This run uses the ASAP7 PDK with modified .lib files. The gates' delay, capacitance and power values were changed, so the results differ from those of the original ASAP7. The other PDK files (.lef, .gds, wire RC) are unchanged.

**src/rtl/seq_divider.sv**
```systemverilog
// seq_divider: multi-cycle 32-bit restoring divider, signed or unsigned per request.
// The iteration produces one quotient bit per cycle over 32 cycles. A FIX cycle
// then applies the sign correction, and a one-cycle DONE pulse presents the result.
// Optional feature: define DIV_ZERO_EARLY_EN to short-circuit a zero divisor
// straight to DONE and flag it on div_by_zero.
//
// state | meaning
// IDLE  | waiting for start; operands latched on acceptance
// CALC  | 32 restoring iterations, one quotient bit per cycle
// FIX   | sign correction, result registers written
// DONE  | done pulse for one cycle, results valid
module seq_divider (
  input  logic        clk,
  input  logic        rst_n,
  input  logic        start,
  input  logic        sign,
  input  logic [31:0] A,
  input  logic [31:0] B,
  output logic        busy,
  output logic        done,
  output logic [31:0] quotient,
  output logic [31:0] remainder,
  output logic        div_by_zero
);

  typedef enum logic [1:0] {IDLE, CALC, FIX, DONE} state_t;

  state_t      state;
  state_t      state_nxt;
  logic [5:0]  cnt;
  logic [31:0] b_abs;
  logic [31:0] dq;
  logic [31:0] rem;
  logic        q_neg;
  logic        r_neg;
  logic [31:0] a_abs_in;
  logic [31:0] b_abs_in;
  logic [32:0] partial;
  logic [32:0] diff;
  logic        take;
  logic        early_zero;
`ifdef DIV_ZERO_EARLY_EN
  logic        dbz_q;
`endif

  // Operand magnitudes, only folded when the request is signed and negative
  always_comb begin
    a_abs_in = (sign && A[31]) ? (~A + 32'd1) : A;
    b_abs_in = (sign && B[31]) ? (~B + 32'd1) : B;
  end

  // One restoring step: shift in the next dividend bit and subtract if it fits
  always_comb begin
    partial = {rem, dq[31]};
    diff    = partial - {1'b0, b_abs};
    take    = (partial >= {1'b0, b_abs});
  end

  // Zero-divisor short cut is only present in the early-exit build
  always_comb begin
`ifdef DIV_ZERO_EARLY_EN
    early_zero = (B == 32'd0);
`else
    early_zero = 1'b0;
`endif
  end

  // State register
  always_ff @(posedge clk or negedge rst_n) begin
    if (!rst_n) state <= IDLE;
    else        state <= state_nxt;
  end

  // Next-state logic
  always_comb begin
    state_nxt = state;
    case (state)
      IDLE: if (start) state_nxt = early_zero ? DONE : CALC;
      CALC: if (cnt == 6'd31) state_nxt = FIX;
      FIX:  state_nxt = DONE;
      DONE: state_nxt = IDLE;
      default: state_nxt = IDLE;
    endcase
  end

  // Output decode from the current state
  always_comb begin
    busy        = 1'b0;
    done        = 1'b0;
    div_by_zero = 1'b0;
    case (state)
      CALC, FIX: busy = 1'b1;
      DONE: begin
        done = 1'b1;
`ifdef DIV_ZERO_EARLY_EN
        div_by_zero = dbz_q;
`endif
      end
      default: ;
    endcase
  end

  // Datapath: operand capture, iteration, and result registers
  always_ff @(posedge clk or negedge rst_n) begin
    if (!rst_n) begin
      cnt       <= 6'd0;
      b_abs     <= 32'd0;
      dq        <= 32'd0;
      rem       <= 32'd0;
      q_neg     <= 1'b0;
      r_neg     <= 1'b0;
      quotient  <= 32'd0;
      remainder <= 32'd0;
`ifdef DIV_ZERO_EARLY_EN
      dbz_q     <= 1'b0;
`endif
    end else begin
      case (state)
        IDLE: begin
          if (start) begin
            b_abs <= b_abs_in;
            dq    <= a_abs_in;
            rem   <= 32'd0;
            cnt   <= 6'd0;
            // A zero divisor keeps the all-ones quotient unnegated, so a signed
            // x/0 yields -1 regardless of the dividend sign.
            q_neg <= sign & (A[31] ^ B[31]) & (B != 32'd0);
            r_neg <= sign & A[31];
`ifdef DIV_ZERO_EARLY_EN
            dbz_q <= (B == 32'd0);
            if (B == 32'd0) begin
              quotient  <= 32'hFFFF_FFFF;
              remainder <= A;
            end
`endif
          end
        end
        CALC: begin
          rem <= take ? diff[31:0] : partial[31:0];
          dq  <= {dq[30:0], take};
          cnt <= cnt + 6'd1;
        end
        FIX: begin
          quotient  <= q_neg ? (~dq + 32'd1) : dq;
          remainder <= r_neg ? (~rem + 32'd1) : rem;
        end
        DONE: begin
`ifdef DIV_ZERO_EARLY_EN
          dbz_q <= 1'b0;
`endif
        end
        default: ;
      endcase
    end
  end

endmodule

```
**config.mk**
```make
export PLATFORM = asap7
export DESIGN_NAME = seq_divider
export DESIGN_NICKNAME = d
export VERILOG_FILES = /design/src/rtl/seq_divider.sv
export SDC_FILE = /design/constraint.sdc
export NUM_CORES = 1
export LEC_CHECK = 0
export BUFFER_PORTS_ARGS = -buffer_cell BUFx2_ASAP7_75t_R
export CORE_MARGIN = 1.2
export CORE_UTILIZATION = 66
export CORNER = TC
export DETAILED_ROUTE_END_ITERATION = 8
export GPL_TIMING_DRIVEN = 0
export PLACE_DENSITY = 0.89
export RECOVER_POWER = 25
export REMOVE_ABC_BUFFERS = 1
export SLEW_MARGIN = 20
export SYNTH_ARGS = -nofsm -noshare
export SYNTH_HDL_FRONTEND = slang
export SYNTH_SLANG_ARGS = --single-unit
export TC_NLDM_LIB_FILES = /design/modified/asap7sc7p5t_AO_RVT_TT_nldm_211120.lib /design/modified/asap7sc7p5t_INVBUF_RVT_TT_nldm_220122.lib /design/modified/asap7sc7p5t_OA_RVT_TT_nldm_211120.lib /design/modified/asap7sc7p5t_SIMPLE_RVT_TT_nldm_211120.lib /design/modified/asap7sc7p5t_SEQ_RVT_TT_nldm_220123.lib
```
**constraint.sdc**
```tcl
# times in ps, capacitances in fF
create_clock -name clk -period 1010 [get_ports clk]
set_input_delay 50.5 -clock clk [delete_from_list [all_inputs] [get_ports clk]]
set_output_delay 50.5 -clock clk [all_outputs]
set_load 10 [all_outputs]
```
**asap7_excerpts/config.mk**
```make
# From asap7/config.mk (excerpt)
# The design's config.mk overrides what is set with ?=.
export DONT_USE_CELLS          = *x1p*_ASAP7* *xp*_ASAP7*
export DONT_USE_CELLS          += SDF* ICG*
export MIN_ROUTING_LAYER       ?= M2
export MIN_CLK_ROUTING_LAYER   ?= M4
export MAX_ROUTING_LAYER       ?= M7
```
**asap7_excerpts/tech.lef**
```lef
# From asap7/lef/asap7_tech_1x_201209.lef (excerpt)
LAYER M1
  TYPE ROUTING ;
  DIRECTION VERTICAL ;
  PITCH 0.036 ;
  WIDTH 0.018 ;
END M1
LAYER M2
  TYPE ROUTING ;
  DIRECTION HORIZONTAL ;
  WIDTH 0.018 ;
  PITCH 0.045 0.036 ;
END M2
LAYER M3
  TYPE ROUTING ;
  DIRECTION VERTICAL ;
  PITCH 0.036 ;
  WIDTH 0.018 ;
END M3
LAYER M4
  TYPE ROUTING ;
  DIRECTION HORIZONTAL ;
  PITCH 0.048 ;
  WIDTH 0.024 ;
END M4
LAYER M5
  TYPE ROUTING ;
  DIRECTION VERTICAL ;
  PITCH 0.048 ;
  WIDTH 0.024 ;
END M5
LAYER M6
  TYPE ROUTING ;
  DIRECTION HORIZONTAL ;
  PITCH 0.064 ;
  WIDTH 0.032 ;
END M6
LAYER M7
  TYPE ROUTING ;
  DIRECTION VERTICAL ;
  PITCH 0.064 ;
  WIDTH 0.032 ;
  TYPE ROUTING ;
  DIRECTION VERTICAL ;
END M7
# From asap7/lef/asap7sc7p5t_28_R_1x_220121a.lef (excerpt)
SITE asap7sc7p5t
  CLASS CORE ;
  SIZE 0.054 BY 0.270 ;
END asap7sc7p5t
```
**asap7_excerpts/setRC.tcl**
```tcl
# From asap7/setRC.tcl (excerpt)
# kohm/um and fF/um, for estimates until the routed wires are extracted.
set_layer_rc -layer M2 -resistance 4.62311E-02 -capacitance 1.84542E-01
set_layer_rc -layer M3 -resistance 3.63251E-02 -capacitance 1.53955E-01
set_layer_rc -layer M4 -resistance 2.03083E-02 -capacitance 1.89434E-01
set_layer_rc -layer M5 -resistance 1.93005E-02 -capacitance 1.71593E-01
set_layer_rc -layer M6 -resistance 1.18619E-02 -capacitance 1.76146E-01
set_layer_rc -layer M7 -resistance 1.25311E-02 -capacitance 1.47030E-01
set_wire_rc -signal -resistance 3.23151E-02 -capacitance 1.73323E-01
set_wire_rc -clock -resistance 5.13971E-02 -capacitance 1.44549E-01
```
**asap7_excerpts/modified/cells.lib**
```liberty
/* Modified .lib (not the original ASAP7 values) */
/* An excerpt, not the whole library; the values are the modified ones that the flow read. Cells:
   for some kinds of gate, the type with the most instances after synthesis (run 1). Some cells of
   the worst setup path after synthesis (run 1) are included. Delay tables are given for some arcs
   of that path, cut to the rows and columns near its slews and loads. Of an arc's conditions, only
   those that set its delay on the path are kept. The other tables are samples, cut to their first
   index points. Units and nominal conditions, the same in each file, are given once. Other cells,
   attributes and tables are omitted. */
/* /design/modified/asap7sc7p5t_AO_RVT_TT_nldm_211120.lib (modified) */
library (asap7sc7p5t_AO_RVT_TT_nldm_211120) {
  delay_model : table_lookup;
  capacitive_load_unit (1,ff);
  leakage_power_unit : "1pW";
  time_unit : "1ps";
  voltage_unit : "1V";
  nom_voltage : 0.7;
  lu_table_template (delay_template_7x7_x1) {
    variable_1 : input_net_transition;
    variable_2 : total_output_net_capacitance;
  }
  power_lut_template (power_template_7x7_x1) {
    variable_1 : input_transition_time;
    variable_2 : total_output_net_capacitance;
  }
  cell (AO21x1_ASAP7_75t_R) {
    area : 0.08748;
    leakage_power () {
      value : 83.7198;
    }
    pin (Y) {
      direction : output;
      function : "(A1 * A2) + (B)";
      max_capacitance : 46.08;
      internal_power () {
        related_pin : "B";
        when : "(!A1 * !A2)";
        rise_power (power_template_7x7_x1) {
          index_1 ("5, 10, 20");
          index_2 ("0.72, 1.44, 2.88");
          values ( \
            "0.0747933, 0.0777932, 0.0802493", \
            "0.0717149, 0.0745454, 0.0770917", \
            "0.0686986, 0.0710842, 0.0742975" \
          );
        }
      }
    }
    pin (A1) {
      direction : input;
      capacitance : 0.622748;
    }
    pin (A2) {
      direction : input;
      capacitance : 0.638422;
    }
    pin (B) {
      direction : input;
      capacitance : 0.639225;
    }
  }
  cell (AO21x2_ASAP7_75t_R) {
    area : 0.10206;
    pin (Y) {
      direction : output;
      function : "(A1 * A2) + (B)";
      max_capacitance : 92.16;
      timing () {
        related_pin : "A1";
        timing_sense : positive_unate;
        timing_type : combinational;
        cell_rise (delay_template_7x7_x1) {
          index_1 ("10, 20, 40");
          index_2 ("1.44, 2.88, 5.76");
          values ( \
            "19.7157, 23.0768, 28.9232", \
            "21.7653, 25.1096, 30.9496", \
            "25.2809, 28.7131, 34.6055" \
          );
        }
      }
    }
    pin (A1) {
      direction : input;
      capacitance : 0.6231;
    }
    pin (A2) {
      direction : input;
      capacitance : 0.640416;
    }
    pin (B) {
      direction : input;
      capacitance : 0.64114;
    }
  }
}
/* /design/modified/asap7sc7p5t_INVBUF_RVT_TT_nldm_220122.lib (modified) */
library (asap7sc7p5t_INVBUF_RVT_TT_nldm_211120) {
  lu_table_template (delay_template_7x7_x1) {
    variable_1 : input_net_transition;
    variable_2 : total_output_net_capacitance;
  }
  cell (BUFx2_ASAP7_75t_R) {
    area : 0.0729;
    leakage_power () {
      value : 106.412;
    }
    pin (Y) {
      direction : output;
      function : "A";
      max_capacitance : 92.16;
      timing () {
        related_pin : "A";
        timing_sense : positive_unate;
        timing_type : combinational;
        cell_rise (delay_template_7x7_x1) {
          index_1 ("5, 10, 20");
          index_2 ("1.44, 2.88");
          values ( \
            "11.826, 14.1413", \
            "13.0674, 15.3341", \
            "15.3233, 17.6053" \
          );
        }
      }
    }
    pin (A) {
      direction : input;
      capacitance : 0.577021;
    }
  }
  cell (INVx1_ASAP7_75t_R) {
    area : 0.04374;
    leakage_power () {
      value : 30.1837;
    }
    pin (Y) {
      direction : output;
      function : "!A";
      max_capacitance : 46.08;
      timing () {
        related_pin : "A";
        timing_sense : negative_unate;
        timing_type : combinational;
        cell_rise (delay_template_7x7_x1) {
          index_1 ("5, 10, 20");
          index_2 ("0.72, 1.44, 2.88");
          values ( \
            "4.69686, 6.69205, 10.5913", \
            "5.91556, 7.89881, 11.7728", \
            "7.88338, 10.3826, 14.3919" \
          );
        }
      }
    }
    pin (A) {
      direction : input;
      capacitance : 0.545537;
    }
  }
}
/* /design/modified/asap7sc7p5t_OA_RVT_TT_nldm_211120.lib (modified) */
library (asap7sc7p5t_OA_RVT_TT_nldm_211120) {
  lu_table_template (delay_template_7x7_x1) {
    variable_1 : input_net_transition;
    variable_2 : total_output_net_capacitance;
  }
  cell (OA211x2_ASAP7_75t_R) {
    area : 0.11664;
    pin (Y) {
      direction : output;
      function : "(A1 * B * C) + (A2 * B * C)";
      max_capacitance : 92.16;
      timing () {
        related_pin : "C";
        timing_sense : positive_unate;
        timing_type : combinational;
        when : "(A1 * !A2 * B)";
        cell_rise (delay_template_7x7_x1) {
          index_1 ("10, 20");
          index_2 ("1.44, 2.88");
          values ( \
            "28.0153, 32.1273", \
            "29.8568, 33.9599" \
          );
        }
      }
    }
    pin (A1) {
      direction : input;
      capacitance : 0.385593;
    }
    pin (A2) {
      direction : input;
      capacitance : 0.408357;
    }
    pin (B) {
      direction : input;
      capacitance : 0.311111;
    }
    pin (C) {
      direction : input;
      capacitance : 0.319519;
    }
  }
  cell (OA21x2_ASAP7_75t_R) {
    area : 0.10206;
    leakage_power () {
      value : 85.3546;
    }
    pin (Y) {
      direction : output;
      function : "(A1 * B) + (A2 * B)";
      max_capacitance : 92.16;
      timing () {
        related_pin : "A2";
        timing_sense : positive_unate;
        timing_type : combinational;
        cell_rise (delay_template_7x7_x1) {
          index_1 ("10, 20");
          index_2 ("1.44, 2.88");
          values ( \
            "21.7393, 25.3764", \
            "24.8307, 28.501" \
          );
        }
      }
    }
    pin (A1) {
      direction : input;
      capacitance : 0.4382;
    }
    pin (A2) {
      direction : input;
      capacitance : 0.462064;
    }
    pin (B) {
      direction : input;
      capacitance : 0.452397;
    }
  }
}
/* /design/modified/asap7sc7p5t_SIMPLE_RVT_TT_nldm_211120.lib (modified) */
library (asap7sc7p5t_SIMPLE_RVT_TT_nldm_211120) {
  lu_table_template (delay_template_7x7_x1) {
    variable_1 : input_net_transition;
    variable_2 : total_output_net_capacitance;
  }
  power_lut_template (power_template_7x7_x1) {
    variable_1 : input_transition_time;
    variable_2 : total_output_net_capacitance;
  }
  cell (AND2x2_ASAP7_75t_R) {
    area : 0.08748;
    leakage_power () {
      value : 67.4037;
    }
    pin (Y) {
      direction : output;
      function : "(A * B)";
      max_capacitance : 92.16;
    }
    pin (A) {
      direction : input;
      capacitance : 0.454326;
    }
    pin (B) {
      direction : input;
      capacitance : 0.494743;
    }
  }
  cell (AND3x2_ASAP7_75t_R) {
    area : 0.10206;
    pin (Y) {
      direction : output;
      function : "(A * B * C)";
      max_capacitance : 92.16;
      timing () {
        related_pin : "C";
        timing_sense : positive_unate;
        timing_type : combinational;
        cell_rise (delay_template_7x7_x1) {
          index_1 ("20, 40, 80");
          index_2 ("1.44, 2.88");
          values ( \
            "34.351, 38.9953", \
            "37.8489, 42.5461", \
            "43.3754, 48.1847" \
          );
        }
      }
    }
    pin (A) {
      direction : input;
      capacitance : 0.555031;
    }
    pin (B) {
      direction : input;
      capacitance : 0.517757;
    }
    pin (C) {
      direction : input;
      capacitance : 0.549067;
    }
  }
  cell (MAJx2_ASAP7_75t_R) {
    area : 0.13122;
    leakage_power () {
      value : 182.876;
    }
    pin (Y) {
      direction : output;
      function : "(A * B) + (A * C) + (B * C)";
      max_capacitance : 92.16;
      timing () {
        related_pin : "A";
        timing_sense : positive_unate;
        timing_type : combinational;
        cell_rise (delay_template_7x7_x1) {
          index_1 ("5, 10");
          index_2 ("1.44, 2.88, 5.76");
          values ( \
            "14.8284, 17.4597, 21.9273", \
            "15.8378, 18.4638, 22.9313" \
          );
        }
      }
    }
    pin (A) {
      direction : input;
      capacitance : 0.496023;
    }
    pin (B) {
      direction : input;
      capacitance : 0.935999;
    }
    pin (C) {
      direction : input;
      capacitance : 0.795978;
    }
  }
  cell (NAND2x1_ASAP7_75t_R) {
    area : 0.08748;
    leakage_power () {
      value : 52.9166;
    }
    pin (Y) {
      direction : output;
      function : "(!A) + (!B)";
      max_capacitance : 46.08;
      timing () {
        related_pin : "A";
        timing_sense : negative_unate;
        timing_type : combinational;
        cell_rise (delay_template_7x7_x1) {
          index_1 ("5, 10, 20");
          index_2 ("0.72, 1.44");
          values ( \
            "8.40545, 10.8065", \
            "9.79493, 12.2747", \
            "12.7581, 15.1911" \
          );
        }
      }
    }
    pin (A) {
      direction : input;
      capacitance : 1.14861;
    }
    pin (B) {
      direction : input;
      capacitance : 1.14878;
    }
  }
  cell (NOR2x1_ASAP7_75t_R) {
    area : 0.08748;
    leakage_power () {
      value : 64.009;
    }
    pin (Y) {
      direction : output;
      function : "(!A * !B)";
      max_capacitance : 46.08;
      timing () {
        related_pin : "A";
        timing_sense : negative_unate;
        timing_type : combinational;
        cell_rise (delay_template_7x7_x1) {
          index_1 ("5, 10, 20");
          index_2 ("0.72, 1.44");
          values ( \
            "11.0154, 14.3454", \
            "12.8, 16.1562", \
            "15.6334, 19.3681" \
          );
        }
      }
    }
    pin (A) {
      direction : input;
      capacitance : 0.841142;
    }
    pin (B) {
      direction : input;
      capacitance : 0.854431;
    }
  }
  cell (OR3x1_ASAP7_75t_R) {
    area : 0.08748;
    leakage_power () {
      value : 44.4539;
    }
    pin (Y) {
      direction : output;
      function : "(A) + (B) + (C)";
      max_capacitance : 46.08;
      timing () {
        related_pin : "A";
        timing_sense : positive_unate;
        timing_type : combinational;
        cell_rise (delay_template_7x7_x1) {
          index_1 ("5, 10");
          index_2 ("0.72, 1.44");
          values ( \
            "8.38196, 10.3099", \
            "9.43765, 11.362" \
          );
        }
      }
    }
    pin (A) {
      direction : input;
      capacitance : 0.627;
    }
    pin (B) {
      direction : input;
      capacitance : 0.586246;
    }
    pin (C) {
      direction : input;
      capacitance : 0.586549;
    }
  }
  cell (TIEHIx1_ASAP7_75t_R) {
    area : 0.04374;
    leakage_power () {
      value : 0.385807;
    }
    pin (H) {
      direction : output;
      function : "1";
    }
  }
  cell (XNOR2x1_ASAP7_75t_R) {
    area : 0.17496;
    pin (Y) {
      direction : output;
      function : "(A * B) + (!A * !B)";
      max_capacitance : 46.08;
      timing () {
        related_pin : "B";
        timing_sense : positive_unate;
        timing_type : combinational;
        when : "A";
        cell_rise (delay_template_7x7_x1) {
          index_1 ("10, 20");
          index_2 ("0.72, 1.44");
          values ( \
            "15.7935, 17.3935", \
            "17.5782, 19.1403" \
          );
        }
      }
    }
    pin (A) {
      direction : input;
      capacitance : 1.48917;
    }
    pin (B) {
      direction : input;
      capacitance : 1.48602;
    }
  }
  cell (XNOR2x2_ASAP7_75t_R) {
    area : 0.16038;
    leakage_power () {
      value : 172.672;
    }
    pin (Y) {
      direction : output;
      function : "(A * B) + (!A * !B)";
      max_capacitance : 92.16;
      internal_power () {
        related_pin : "B";
        when : "!A";
        rise_power (power_template_7x7_x1) {
          index_1 ("5, 10");
          index_2 ("1.44, 2.88");
          values ( \
            "0.26933, 0.273641", \
            "0.267153, 0.271285" \
          );
        }
      }
    }
    pin (A) {
      direction : input;
      capacitance : 0.953202;
    }
    pin (B) {
      direction : input;
      capacitance : 0.921541;
    }
  }
}
/* /design/modified/asap7sc7p5t_SEQ_RVT_TT_nldm_220123.lib (modified) */
library (asap7sc7p5t_SEQ_RVT_TT_nldm_220123) {
  lu_table_template (delay_template_7x7) {
    variable_1 : input_net_transition;
    variable_2 : total_output_net_capacitance;
  }
  power_lut_template (passive_power_template_7x1) {
    variable_1 : input_transition_time;
  }
  cell (DFFASRHQNx1_ASAP7_75t_R) {
    area : 0.37908;
    leakage_power () {
      value : 227.958;
    }
    pin (QN) {
      direction : output;
      function : "IQN";
      max_capacitance : 46.08;
      timing () {
        related_pin : "CLK";
        timing_sense : non_unate;
        timing_type : rising_edge;
        cell_rise (delay_template_7x7) {
          index_1 ("5, 10");
          index_2 ("2.88, 5.76, 11.52");
          values ( \
            "70.8517, 86.2285, 112.692", \
            "72.7361, 88.1139, 114.578" \
          );
        }
      }
    }
    pin (CLK) {
      direction : input;
      capacitance : 0.472157;
      internal_power () {
        when : "(!D * !RESETN * !SETN * !QN)";
        rise_power (passive_power_template_7x1) {
          index_1 ("5, 10, 20");
          values ( \
            "0.210941, 0.208645, 0.20479" \
          );
        }
      }
    }
    pin (D) {
      direction : input;
      capacitance : 0.572913;
    }
    pin (RESETN) {
      direction : input;
      capacitance : 0.754586;
    }
    pin (SETN) {
      direction : input;
      capacitance : 1.10104;
    }
    ff (IQN,IQNN) {
      clear : "!SETN";
      clocked_on : "CLK";
      next_state : "!D";
      preset : "!RESETN";
    }
  }
}
```
(results with the modified .lib)
Cells and area after synthesis (run 1), for the excerpt's cell types
- instances and area (library cell ; count ; area of all instances (µm²)):
    AO21x1 ; 181 ; 15.834
    DFFASRHQNx1 ; 170 ; 64.444
    INVx1 ; 150 ; 6.561
    XNOR2x2 ; 127 ; 20.368
    AND2x2 ; 123 ; 10.760
    OA21x2 ; 103 ; 10.512
    BUFx2 ; 75 ; 5.468
    OR3x1 ; 56 ; 4.899
    NAND2x1 ; 47 ; 4.112
    NOR2x1 ; 28 ; 2.449
    OA211x2 ; 24 ; 2.799
    MAJx2 ; 8 ; 1.050
    AND3x2 ; 2 ; 0.204
    XNOR2x1 ; 1 ; 0.175
    AO21x2 ; 1 ; 0.102
    TIEHIx1 ; 1 ; 0.044
    types not in the excerpt (30) ; 377 ; 47.575
    all cells ; 1474 ; 197.355

Cell delays on the worst setup path before layout (run 1)
Ideal clock, no wire load.
- path type: register to register
- launch clock arrival: 0.0 ps
- arcs (library cell ; pins ; edges ; slew at the input (ps) ; output load (fF) ; cell delay (ps) ; output arrival (ps)):
    DFFASRHQNx1 ; CLK to QN ; rise to rise ; 0.0 ; 5.00 ; 80.3 ; 80.3
    AND5x2 ; C to Y ; rise to rise ; 62.1 ; 3.02 ; 57.3 ; 137.6
    AND4x2 ; D to Y ; rise to rise ; 26.7 ; 3.36 ; 49.9 ; 187.4
    AND5x1 ; D to Y ; rise to rise ; 28.7 ; 1.51 ; 51.7 ; 239.1
    AND5x2 ; D to Y ; rise to rise ; 26.3 ; 2.04 ; 50.0 ; 289.2
    AND3x2 ; C to Y ; rise to rise ; 22.1 ; 2.10 ; 36.9 ; 326.0
    AO21x2 ; A1 to Y ; rise to rise ; 20.2 ; 1.69 ; 22.4 ; 348.4
    OA211x2 ; C to Y ; rise to rise ; 12.1 ; 1.48 ; 28.5 ; 376.9
    XNOR2x1 ; B to Y ; rise to rise ; 14.4 ; 0.46 ; 16.0 ; 392.9
    OA21x2 ; A2 to Y ; rise to rise ; 11.8 ; 0.57 ; 20.1 ; 413.0
- arrival time: 413.0 ps
- data required time: 989.5 ps
- path slack: 576.5 ps

(results with the modified .lib)
==> reports/metrics.cfg, run 1 <==
[clock_network]
numCtsBuffers=17
htree_levels=4
ctsResizeCount=0
path_clk_slew_ps=16
insertion_delay_ps=61
clock_path_buffers=2
cts_tree=built
clock-root-buffer=BUFx4
clock_sinks=170

[drt]
ant_nets=0
vias=15200
drtPass1Iterations=6
wl_per_cell_um=2.27
drt_iter0_markers=357
drc=0
wirelength_um=4280
vias_per_cell=8.06

[floorplan]
fp.dieH_um=19.7
rows=63
io_pins=135
initial_core_util_pct=67.4
dieArea_sq_um=388
fp.dieW_um=19.7
core_sq_um=293

[timing]
rsz0062_at_grt=no
slew_violations=0
slew_headroom_pct=27.9
period_needed_ps=551
whs_ps=7.43
fin_skew_ps=5.46
worst_pin_slew_ps=231
finalHoldViolations=0
fin_crit_sh_pct=54.5
max_freq_mhz=1820
final-setup-viol-count=0
tns_ps=0

[pwr]
p_leak_nw=107
p_per_area_nw_per_um2=7120
peakVddDrop_uv=2750

[synth]
ys_ff_latch=170
async_reset_ff_share_pct=100
yosysTopAreaCell=DFFASRHQNx1
yosys_warnings=1
synth_xor_area_share_pct=13.3
synth_fa_ha_area_share_pct=0.635
synthTopCellsByCount=AO21x1 (181), DFFASRHQNx1 (170), INVx1 (150)
netlist_area_sq_um=197
yosysSeqAreaShare_pct=32.7
synth_compound_area_share_pct=26.9
syn-mean-instance-area_sq_um=0.134
ys_top_cells_by_area=DFFASRHQNx1 (33%), XNOR2x2 (10%), AO21x1 (8.0%)
synth-main-ff-cell=DFFASRHQNx1
synthCells=1474
synth_comb_area_leader=compound AO/OA/AOI/OAI gates
synth_top_area_share_pct=32.7
yosysMostFrequentCell=AO21x1
yosysUniqueCellTypes=46
synth-simple-area-share_pct=20.2

[finish]
regArea_sq_um=64.4
antenna_cells=0
area_delta_synth_final_pct=12.8
multi_input_area_sq_um=121
finalNetCount=1813
instances_no_fill=1882
fill_cells=1427
drive_gt1_share_pct=39.1

[critical_path]
critPathLaunchType=register
crit_required_ps=1048
crit-reg2reg-launch=b_abs[27]
arrival_ps=589
critPathKind=register to register
worstReg2RegEnd=rem[24]
ff2ff_setup_slack_ps=459
crit_path_max_fanout=21
reg2regPathDepth=9
endpoint_kind=register

[global_route]
grt-ovfl-total=0
grt_pass1_wl_um=6710
grt_max_degree=66
grt_pass1_vias=13500
grtUsageTotal_pct=13.1

[hold_path]
hold_path.class=primary input to register
min_from=B[0]
hold_end=b_abs[0]
hold_path_depth=2

[placed_design]
io_buffers=133
dp_cells=1847
hpwlAfterDp_um=3150
place_congestion=0.616

[run]
max-cap-violations=0

[status]
status=complete, no violations

==> report_power, final <==
group / switching, mW / total [mW] / internal (mW)
combinational: 0.616 / 1.06 / 0.441
sequential: 0.124 / 0.380 / 0.256
clock: 0.0879 / 0.149 / 0.0608
==> flip-flops by register name, summed over array words and instances (netlist names) <==
signal	count
b_abs	32
cnt	6
dq	32
q_neg	1
quotient	32
r_neg	1
rem	32
remainder	32
state	2
==> cell type report <==
cell class / count / share of cell area (%)
Clock inverter: 12 / 1.10
Multi-Input combinational cell: 1075 / 54.2
Inverter: 150 / 2.95
Tap cell: 126 / 1.65
Timing Repair Buffer: 159 / 6.06
Tie cell: 171 / 3.36
Sequential cell: 170 / 29.0
Clock buffer: 19 / 1.75
==> critical path, cell delays in order (launching register included) <==
cell and delay, ps:
DFFASRHQNx1 101, XNOR2x2 37, AND4x1 46, AND2x2 34
AND4x1 38, AND3x1 35, AOI21x1 41, NAND2x1 101
AND5x1 68, AO221x1 21
==> worst max-delay path by stage <==
stage | from | end | slack, ps | cells after the start
finish | b_abs[27] | rem[24] | 459 | 9
global route | state[1] | busy | 450 | 7
CTS | b_abs[27] | rem[24] | 469 | 9
detailed placement | b_abs[27] | rem[24] | 472 | 9
global placement | b_abs[27] | rem[24] | 471 | 9
floorplan | b_abs[27] | rem[24] | 530 | 9
==> cell usage in the layout, fill, tap and decap left out, types with 39 or more instances in the layout <==
cell type	n
TIEHIx1	170
NAND2x1	47
AO21x1	181
OR3x1	56
OAI21x1	43
OA21x2	103
DFFASRHQNx1	170
INVx1	150
BUFx2	137
AND2x2	123
AO32x1	39
AND3x1	57
XNOR2x2	127
==> cell families after synthesis <==
kind of cell	Yosys count
AO/OA/AOI/OAI	480
flip-flops	170
XOR/XNOR	164
other	2
adder cells (fa/ha/maj)	9
AND/OR/NAND/NOR	422
buffers and inverters	227
==> stage by stage <==
step / util (%) / cell area, sq um / worst slack (ps) / power [mW]
after floorplan: - / 199 / 530 / 1.26
after global placement: 72.5 / 212 / 471 / 1.39
after CTS: 76.0 / 223 / 469 / 1.57
after detailed placement: 73.8 / 216 / 472 / 1.42
final: 76.0 / 223 / 459 / 1.59
after global routing: 76.0 / 223 / 450 / 1.64
==> metal layers <==
metal | vias up | GRT usage (%) | wire (um)
M1 | 5535 | - | -
M2 | 8292 | 29.7 | 1380
M3 | 1195 | 28.0 | 2190
M4 | 145 | 2.59 | 538
M5 | 6 | 3.75 | 169
M6 | 2 | 0 | 0
M7 | - | 0 | 0
==> repair_timing <==
item / in CTS / in global routing
hold buffers: 1 / 1
setup buffers: 0 / 0
endpoints found under the hold margin: 21 / 1
(Power assumes the default switching activity.)
==> run 2: changes to the inputs <==
CORE_UTILIZATION = 55   (was 66)
PLACE_DENSITY = 0.79   (was 0.89)
clock period = 460 ps   (was 1010 ps; I/O delays follow)
(results with the modified .lib)
==> reports/metrics.cfg, run 2 (same netlist as run 1, synthesis figures left out) <==
[clock_network]
insertion_delay_ps=62  ; about the same
cts_tree=built
numCtsBuffers=17  ; unchanged
clock-root-buffer=BUFx4
clock_sinks=170  ; unchanged
path_clk_slew_ps=14  ; -2 ps
htree_levels=4  ; unchanged
clock_path_buffers=2  ; unchanged

[critical_path]
crit_path_max_fanout=6  ; -71%
arrival_ps=491  ; -97 ps
cp_slowest_cell=DFFASRHQNx1
endpoint_kind=register
crit_top_cell=AND5x2
cpPeakStageDelay_ps=76  ; -25 ps
path_buf_inv=0  ; unchanged
crit_chain=AND5x2, AND5x1, AND5x2, AND5x2, AND3x2, AO21x1, OA21x2, XOR2x1, OA21x2
crit_required_ps=499  ; -549 ps
cp_top_family=simple AND/OR/NAND/NOR gates
critPathLaunchType=register
critPathKind=register to register

[status]
status=complete, no violations

[pwr]
combPwrFrac_pct=67.9  ; +1.3 points
peakVddDrop_uv=5040  ; +83%
p_total_mw=3.52  ; +120%
switching_share_pct=51.9  ; -0.31 points
pwr-share-clk_pct=9.1  ; -0.3 points
p_per_area_nw_per_um2=15300  ; +110%
p_leak_nw=112  ; +4.8%
power.internal_mw=1.69  ; +120%
seqPwrFrac_pct=22.9  ; -1.1 points
p_switching_mw=1.83  ; +120%

[global_route]
grt_pass1_wl_um=6910  ; +3.0%
grt-ovfl-total=0  ; unchanged
grt_max_degree=62  ; -6.1%
grtUsageTotal_pct=11.6  ; -1.5 points
grt_pass1_vias=13800  ; +1.9%

[finish]
finalNetCount=1903  ; +5.0%
fin_area_sq_um=230  ; +3.4%
antenna_cells=0  ; unchanged
regArea_sq_um=64.4  ; unchanged
layout_common_cells=BUFx2 (208), AO21x1 (180), DFFASRHQNx1 (170), TIEHIx1 (170), INVx1 (151)
instances_no_fill=1985  ; +5.5%
fill_cells=1804  ; +26%
layout_commonest_cell=BUFx2
multi_input_area_sq_um=121  ; +0.31%
area_delta_synth_final_pct=16.6
drive_gt1_share_pct=42.2  ; +3.1 points

[drt]
wl_per_cell_um=2.22  ; -2.6%
drc=0  ; unchanged
wirelength_um=4400  ; +2.8%
wl_m2_um=1550  ; +13%
vias_per_cell=7.65  ; -5.1%
drtPass1Iterations=4  ; -2
route.m4.wl_um=461  ; -14%
m3WireLength_um=2260  ; +2.9%
drt_iter0_markers=388  ; +8.7%
vias=15200  ; +0.12%
ant_nets=0  ; unchanged

[floorplan]
core_sq_um=352  ; +20%
io_pins=135  ; unchanged
rows=69  ; +9.5%
fp.dieH_um=21.3  ; +8.4%
initial_core_util_pct=56.0  ; -11 points
dieArea_sq_um=455  ; +17%
fp.dieW_um=21.3  ; +8.4%

[timing]
rsz0062_at_grt=no
final-setup-viol-count=0  ; unchanged
max_freq_mhz=2210  ; +22%
slew_violations=0  ; unchanged
period_needed_ps=452  ; -98.5 ps
fin_ws_ps=7.78  ; -452 ps
worst_pin_slew_ps=228  ; -2.63 ps
whs_ps=2.58  ; -4.85 ps
fin_skew_ps=5.53  ; +0.0713 ps
fin_crit_sh_pct=98.3  ; +44 points
slew_headroom_pct=28.8  ; +0.82 points
finalHoldViolations=0  ; unchanged

[placed_design]
io_buffers=133  ; unchanged
hpwlAfterDp_um=3250  ; +3.2%
place_congestion=0.603  ; -2.1%
dp_worst_setup_slack_ps=-81.9  ; -554 ps
dp_cells=1860  ; +0.70%
dpl_cell_area_sq_um=217  ; +0.23%

[run]
max-cap-violations=0  ; unchanged

[hold_path]
hold_path.class=primary input to register

run 2: cell type report:
class                           count  share of cell area [%]
Timing Repair Buffer              248                    8.78
Sequential cell                   170                    28.0
Clock inverter                     14                    1.17
Tie cell                          171                    3.25
Inverter                          150                    2.85
Multi-Input combinational cell   1076                    52.6
Tap cell                          138                    1.75
Clock buffer                       18                    1.60
run 2: repair_timing:
item	4_1_cts	5_1_grt
hold buffers	70	4
setup buffers	16	2
pin swaps	2	1
resized for setup	5	2
cloned	1	0
setup endpoints to repair	41	3
endpoints found under the hold margin	108	4
run 2: worst min-delay path, stage by stage:
cell and delay, ps:
BUFx2 10, BUFx2 14, AOI21x1 8, OAI21x1 9
OA21x2 16
run 2: per-stage QoR:
stage,util (%),TNS (ps)
6_report,65.3,0
5_1_grt,65.3,0
4_1_cts,65.4,0
3_5_place_dp,61.6,-1455
3_3_place_gp,60.4,-7977
2_1_floorplan,-,-34.3
run 2: path summary, 6_finish.rpt:
path | start | end | slack (ps) | cells after the start
min in group asynchronous | rst_n | quotient[0] | 21 | 5
max in group asynchronous | rst_n | rem[22] | 354 | 6
setup reg to reg | dq[4] | quotient[30] | 8 | 9
hold reg to reg | dq[2] | dq[2] | 66 | 2
setup / recovery | dq[4] | quotient[30] | 8 | 9
hold / removal | B[3] | b_abs[3] | 3 | 5
run 2: power by group through the flow:
stage               logic [mW]  registers [mW]  clock network (mW)
finish                    2.39           0.807               0.321
global route              2.49           0.822               0.338
CTS                       2.37           0.806               0.324
detailed placement        2.29           0.836                   0
global placement          2.23           0.852                   0
floorplan                 1.96           0.803                   0
run 2: per-layer routing:
metal | vias to the layer above | share of wire [%] | global-route usage (%)
M5 | 2 | 3.0 | 2.75
M2 | 8338 | 35 | 26.6
M7 | - | 0 | 0
M3 | 994 | 51 | 24.6
M4 | 142 | 10 | 2.31
M6 | 0 | 0 | 0
M1 | 5717 | - | -
==> run 3: changes to the inputs <==
ABC_AREA = 1   (was not set)
HOLD_SLACK_MARGIN = 3.0   (was not set)
(results with the modified .lib)
==> reports/metrics.cfg, run 3 <==
[finish]
finalNetCount=2104  ; +11%
fill_cells=1967  ; +9.0%
layout_common_cells=INVx1 (242), BUFx2 (225), OAI21x1 (193)
drive_gt1_share_pct=28.6  ; -14 points
regArea_sq_um=64.4  ; unchanged
multi_input_area_sq_um=127  ; +5.2%
fin_area_sq_um=243  ; +5.4%
final_core_utilization_pct=65.3  ; -0.070 points
area_delta_synth_final_pct=16.5  ; about the same
antenna_cells=0  ; unchanged
layout_commonest_cell=INVx1

[drt]
vias_per_cell=7.22  ; -5.6%
vias=15800  ; +4.1%
drtPass1Iterations=4  ; unchanged
drt_iter0_markers=356  ; -8.2%
ant_nets=0  ; unchanged
wirelength_um=4610  ; +4.8%
drc=0  ; unchanged
wl_per_cell_um=2.11  ; -5.0%

[global_route]
grt_pass1_wl_um=7260  ; +5.0%
grt-ovfl-total=0  ; unchanged
grtUsageTotal_pct=11.6  ; about the same
grt_pass1_vias=14500  ; +4.9%
grt_max_degree=60  ; -3.2%

[clock_network]
cts_tree=built
clock_path_buffers=2  ; unchanged
path_clk_slew_ps=15  ; about the same
insertion_delay_ps=63  ; about the same
clock-root-buffer=BUFx4
clock_sinks=170  ; unchanged
htree_levels=4  ; unchanged
numCtsBuffers=17  ; unchanged

[placed_design]
io_buffers=133  ; unchanged
hpwlAfterDp_um=3500  ; +7.4%
dpl_cell_area_sq_um=229  ; +5.5%
place_congestion=0.586  ; -2.9%

[critical_path]
crit_path_max_fanout=39  ; +33
critPathLaunchType=register
endpoint_kind=register
arrival_ps=486  ; -6 ps
crit_required_ps=496  ; -3 ps
critPathKind=register to register

[floorplan]
rows=71  ; +2.9%
initial_core_util_pct=56.0  ; about the same
fp.dieW_um=21.9  ; +2.4%
fp.dieH_um=21.9  ; +2.4%
io_pins=135  ; unchanged
core_sq_um=372  ; +5.5%
dieArea_sq_um=477  ; +4.8%

[synth]
synth_top_area_share_pct=31.0  ; -1.7 points
ys_top_cells_by_area=DFFASRHQNx1 (31%), OAI21x1 (11%), XOR2x2 (9.2%)
synth_fa_ha_area_share_pct=1.80  ; +1.2 points
async_reset_ff_share_pct=100  ; unchanged
yosysUniqueCellTypes=38  ; -17%
ys_ff_latch=170  ; unchanged
yosysSeqAreaShare_pct=31.0  ; -1.7 points
synth-simple-area-share_pct=22.4  ; +2.2 points
synth-main-ff-cell=DFFASRHQNx1
yosysTopAreaCell=DFFASRHQNx1
synth_xor_area_share_pct=13.5  ; +0.13 points
synthCells=1662  ; +13%
synthTopCellsByCount=INVx1 (245), OAI21x1 (193), NAND2x1 (189)
yosysMostFrequentCell=INVx1
syn-mean-instance-area_sq_um=0.125  ; -6.5%
netlist_area_sq_um=208  ; +5.4%
synth_comb_area_leader=compound AO/OA/AOI/OAI gates
yosys_warnings=1  ; unchanged
synth_compound_area_share_pct=23.4  ; -3.5 points

[status]
status=complete, no violations

[timing]
rsz0062_at_grt=no
max_freq_mhz=2220  ; +0.59%
worst_pin_slew_ps=255  ; +26.9 ps
slew_headroom_pct=20.4  ; -8.4 points
whs_ps=5.35  ; +2.77 ps
finalHoldViolations=0  ; unchanged
fin_skew_ps=6.07  ; +0.539 ps
slew_violations=0  ; unchanged
fin_crit_sh_pct=97.7  ; -0.58 points
final-setup-viol-count=0  ; unchanged
period_needed_ps=450  ; -2.66 ps

[pwr]
p_total_mw=3.85  ; +9.3%
p_switching_mw=2.18  ; +19%
p_per_area_nw_per_um2=15900  ; +3.7%
combPwrFrac_pct=69.9  ; +2.0 points
peakVddDrop_uv=5050  ; +0.19%
switching_share_pct=56.6  ; +4.7 points
p_leak_nw=121  ; +7.8%
pwr-share-clk_pct=9.2  ; about the same
power.internal_mw=1.67  ; -1.3%
seqPwrFrac_pct=20.9  ; -2.0 points

[run]
max-cap-violations=0  ; unchanged

[hold_path]
hold_path.class=primary input to register

==> run 3: cell types whose count changed in the layout (fill, tap and decap cells not counted), moves of 55 or more <==
cell     change
OAI21x1    +150
NAND2x1    +144
AND2x2     -115
INVx1       +91
NOR2x1      +84
XOR2x2      +84
XNOR2x2     -81
OA21x2      -72
AND3x1      -55
==> run 3: per-layer routing <==
metal / GRT usage [%] / wire length [um] / vias to the layer above
M2: 27.6 / 1710 / 8682
M1: - / - / 5926
M7: 0 / 0 / -
M4: 2.69 / 492 / 137
M5: 2.53 / 122 / 0
M6: 0 / 0 / 0
M3: 23.6 / 2280 / 1076
==> run 3: worst max-delay path, stage by stage (launching register included) <==
cell	delay (ps)
DFFASRHQNx1	115
BUFx6f	30
INVx2	36
OR3x2	56
AND2x4	59
INVx2	37
AO21x1	32
AO21x1	22
OAI21x1	8
==> run 3: final timing paths <==
path,slack [ps],end,from,cells after the start
worst min register to register,60,dq[21],dq[21],1
worst max register to register,10,dq[23],state[1],8
worst min-delay path,5,b_abs[20],B[20],5
min in group asynchronous,28,quotient[22],rst_n,6
worst max-delay path,10,dq[23],state[1],8
max in group asynchronous,252,rem[7],rst_n,7
==> run 3: layout make-up <==
class | instances | share of cell area [%]
clock inverter | 13 | 1.38
sequential | 170 | 26.6
inverter | 247 | 4.50
tap | 142 | 1.71
multi-input combinational | 1175 | 52.5
timing repair buffer | 253 | 8.63
clock buffer | 19 | 1.65
tie | 171 | 3.08
==> run 3: power by group through the flow <==
stage          Combinational [mW]  Sequential (mW)  Clock, mW
2_1_floorplan                2.34            0.769          0
3_3_place_gp                 2.64            0.807          0
3_5_place_dp                 2.64            0.809          0
4_1_cts                      2.68            0.800      0.357
5_1_grt                      2.82            0.818      0.369
6_report                     2.69            0.802      0.354
==> run 3: stage by stage <==
stage          setup TNS (ps)  worst slack [ps]  instances
6_report                    0              10.4       2190
5_1_grt                     0              1.73       2190
4_1_cts                     0              20.4       2187
3_5_place_dp            -2901              -117       2064
3_3_place_gp           -69915              -622       2037
2_1_floorplan          -38085              -397       1762
==> run 3: kinds of logic (layout without fill, tap and decap cells) <==
kind of cell,Yosys count,after routing
fa+ha+maj,28,28
flops,170,170
other cells,2,171
xor+xnor,174,174
buf+inv,316,532
compound gates,464,464
simple gates,508,509
==> run 3: what timing repair did <==
action	4_1_cts	5_1_grt
endpoints found under the setup margin	34	2
resized for setup	6	0
hold buffers	89	2
endpoints found under the hold margin	169	2
setup buffers	2	0
cloned	0	1
pin swaps	0	1
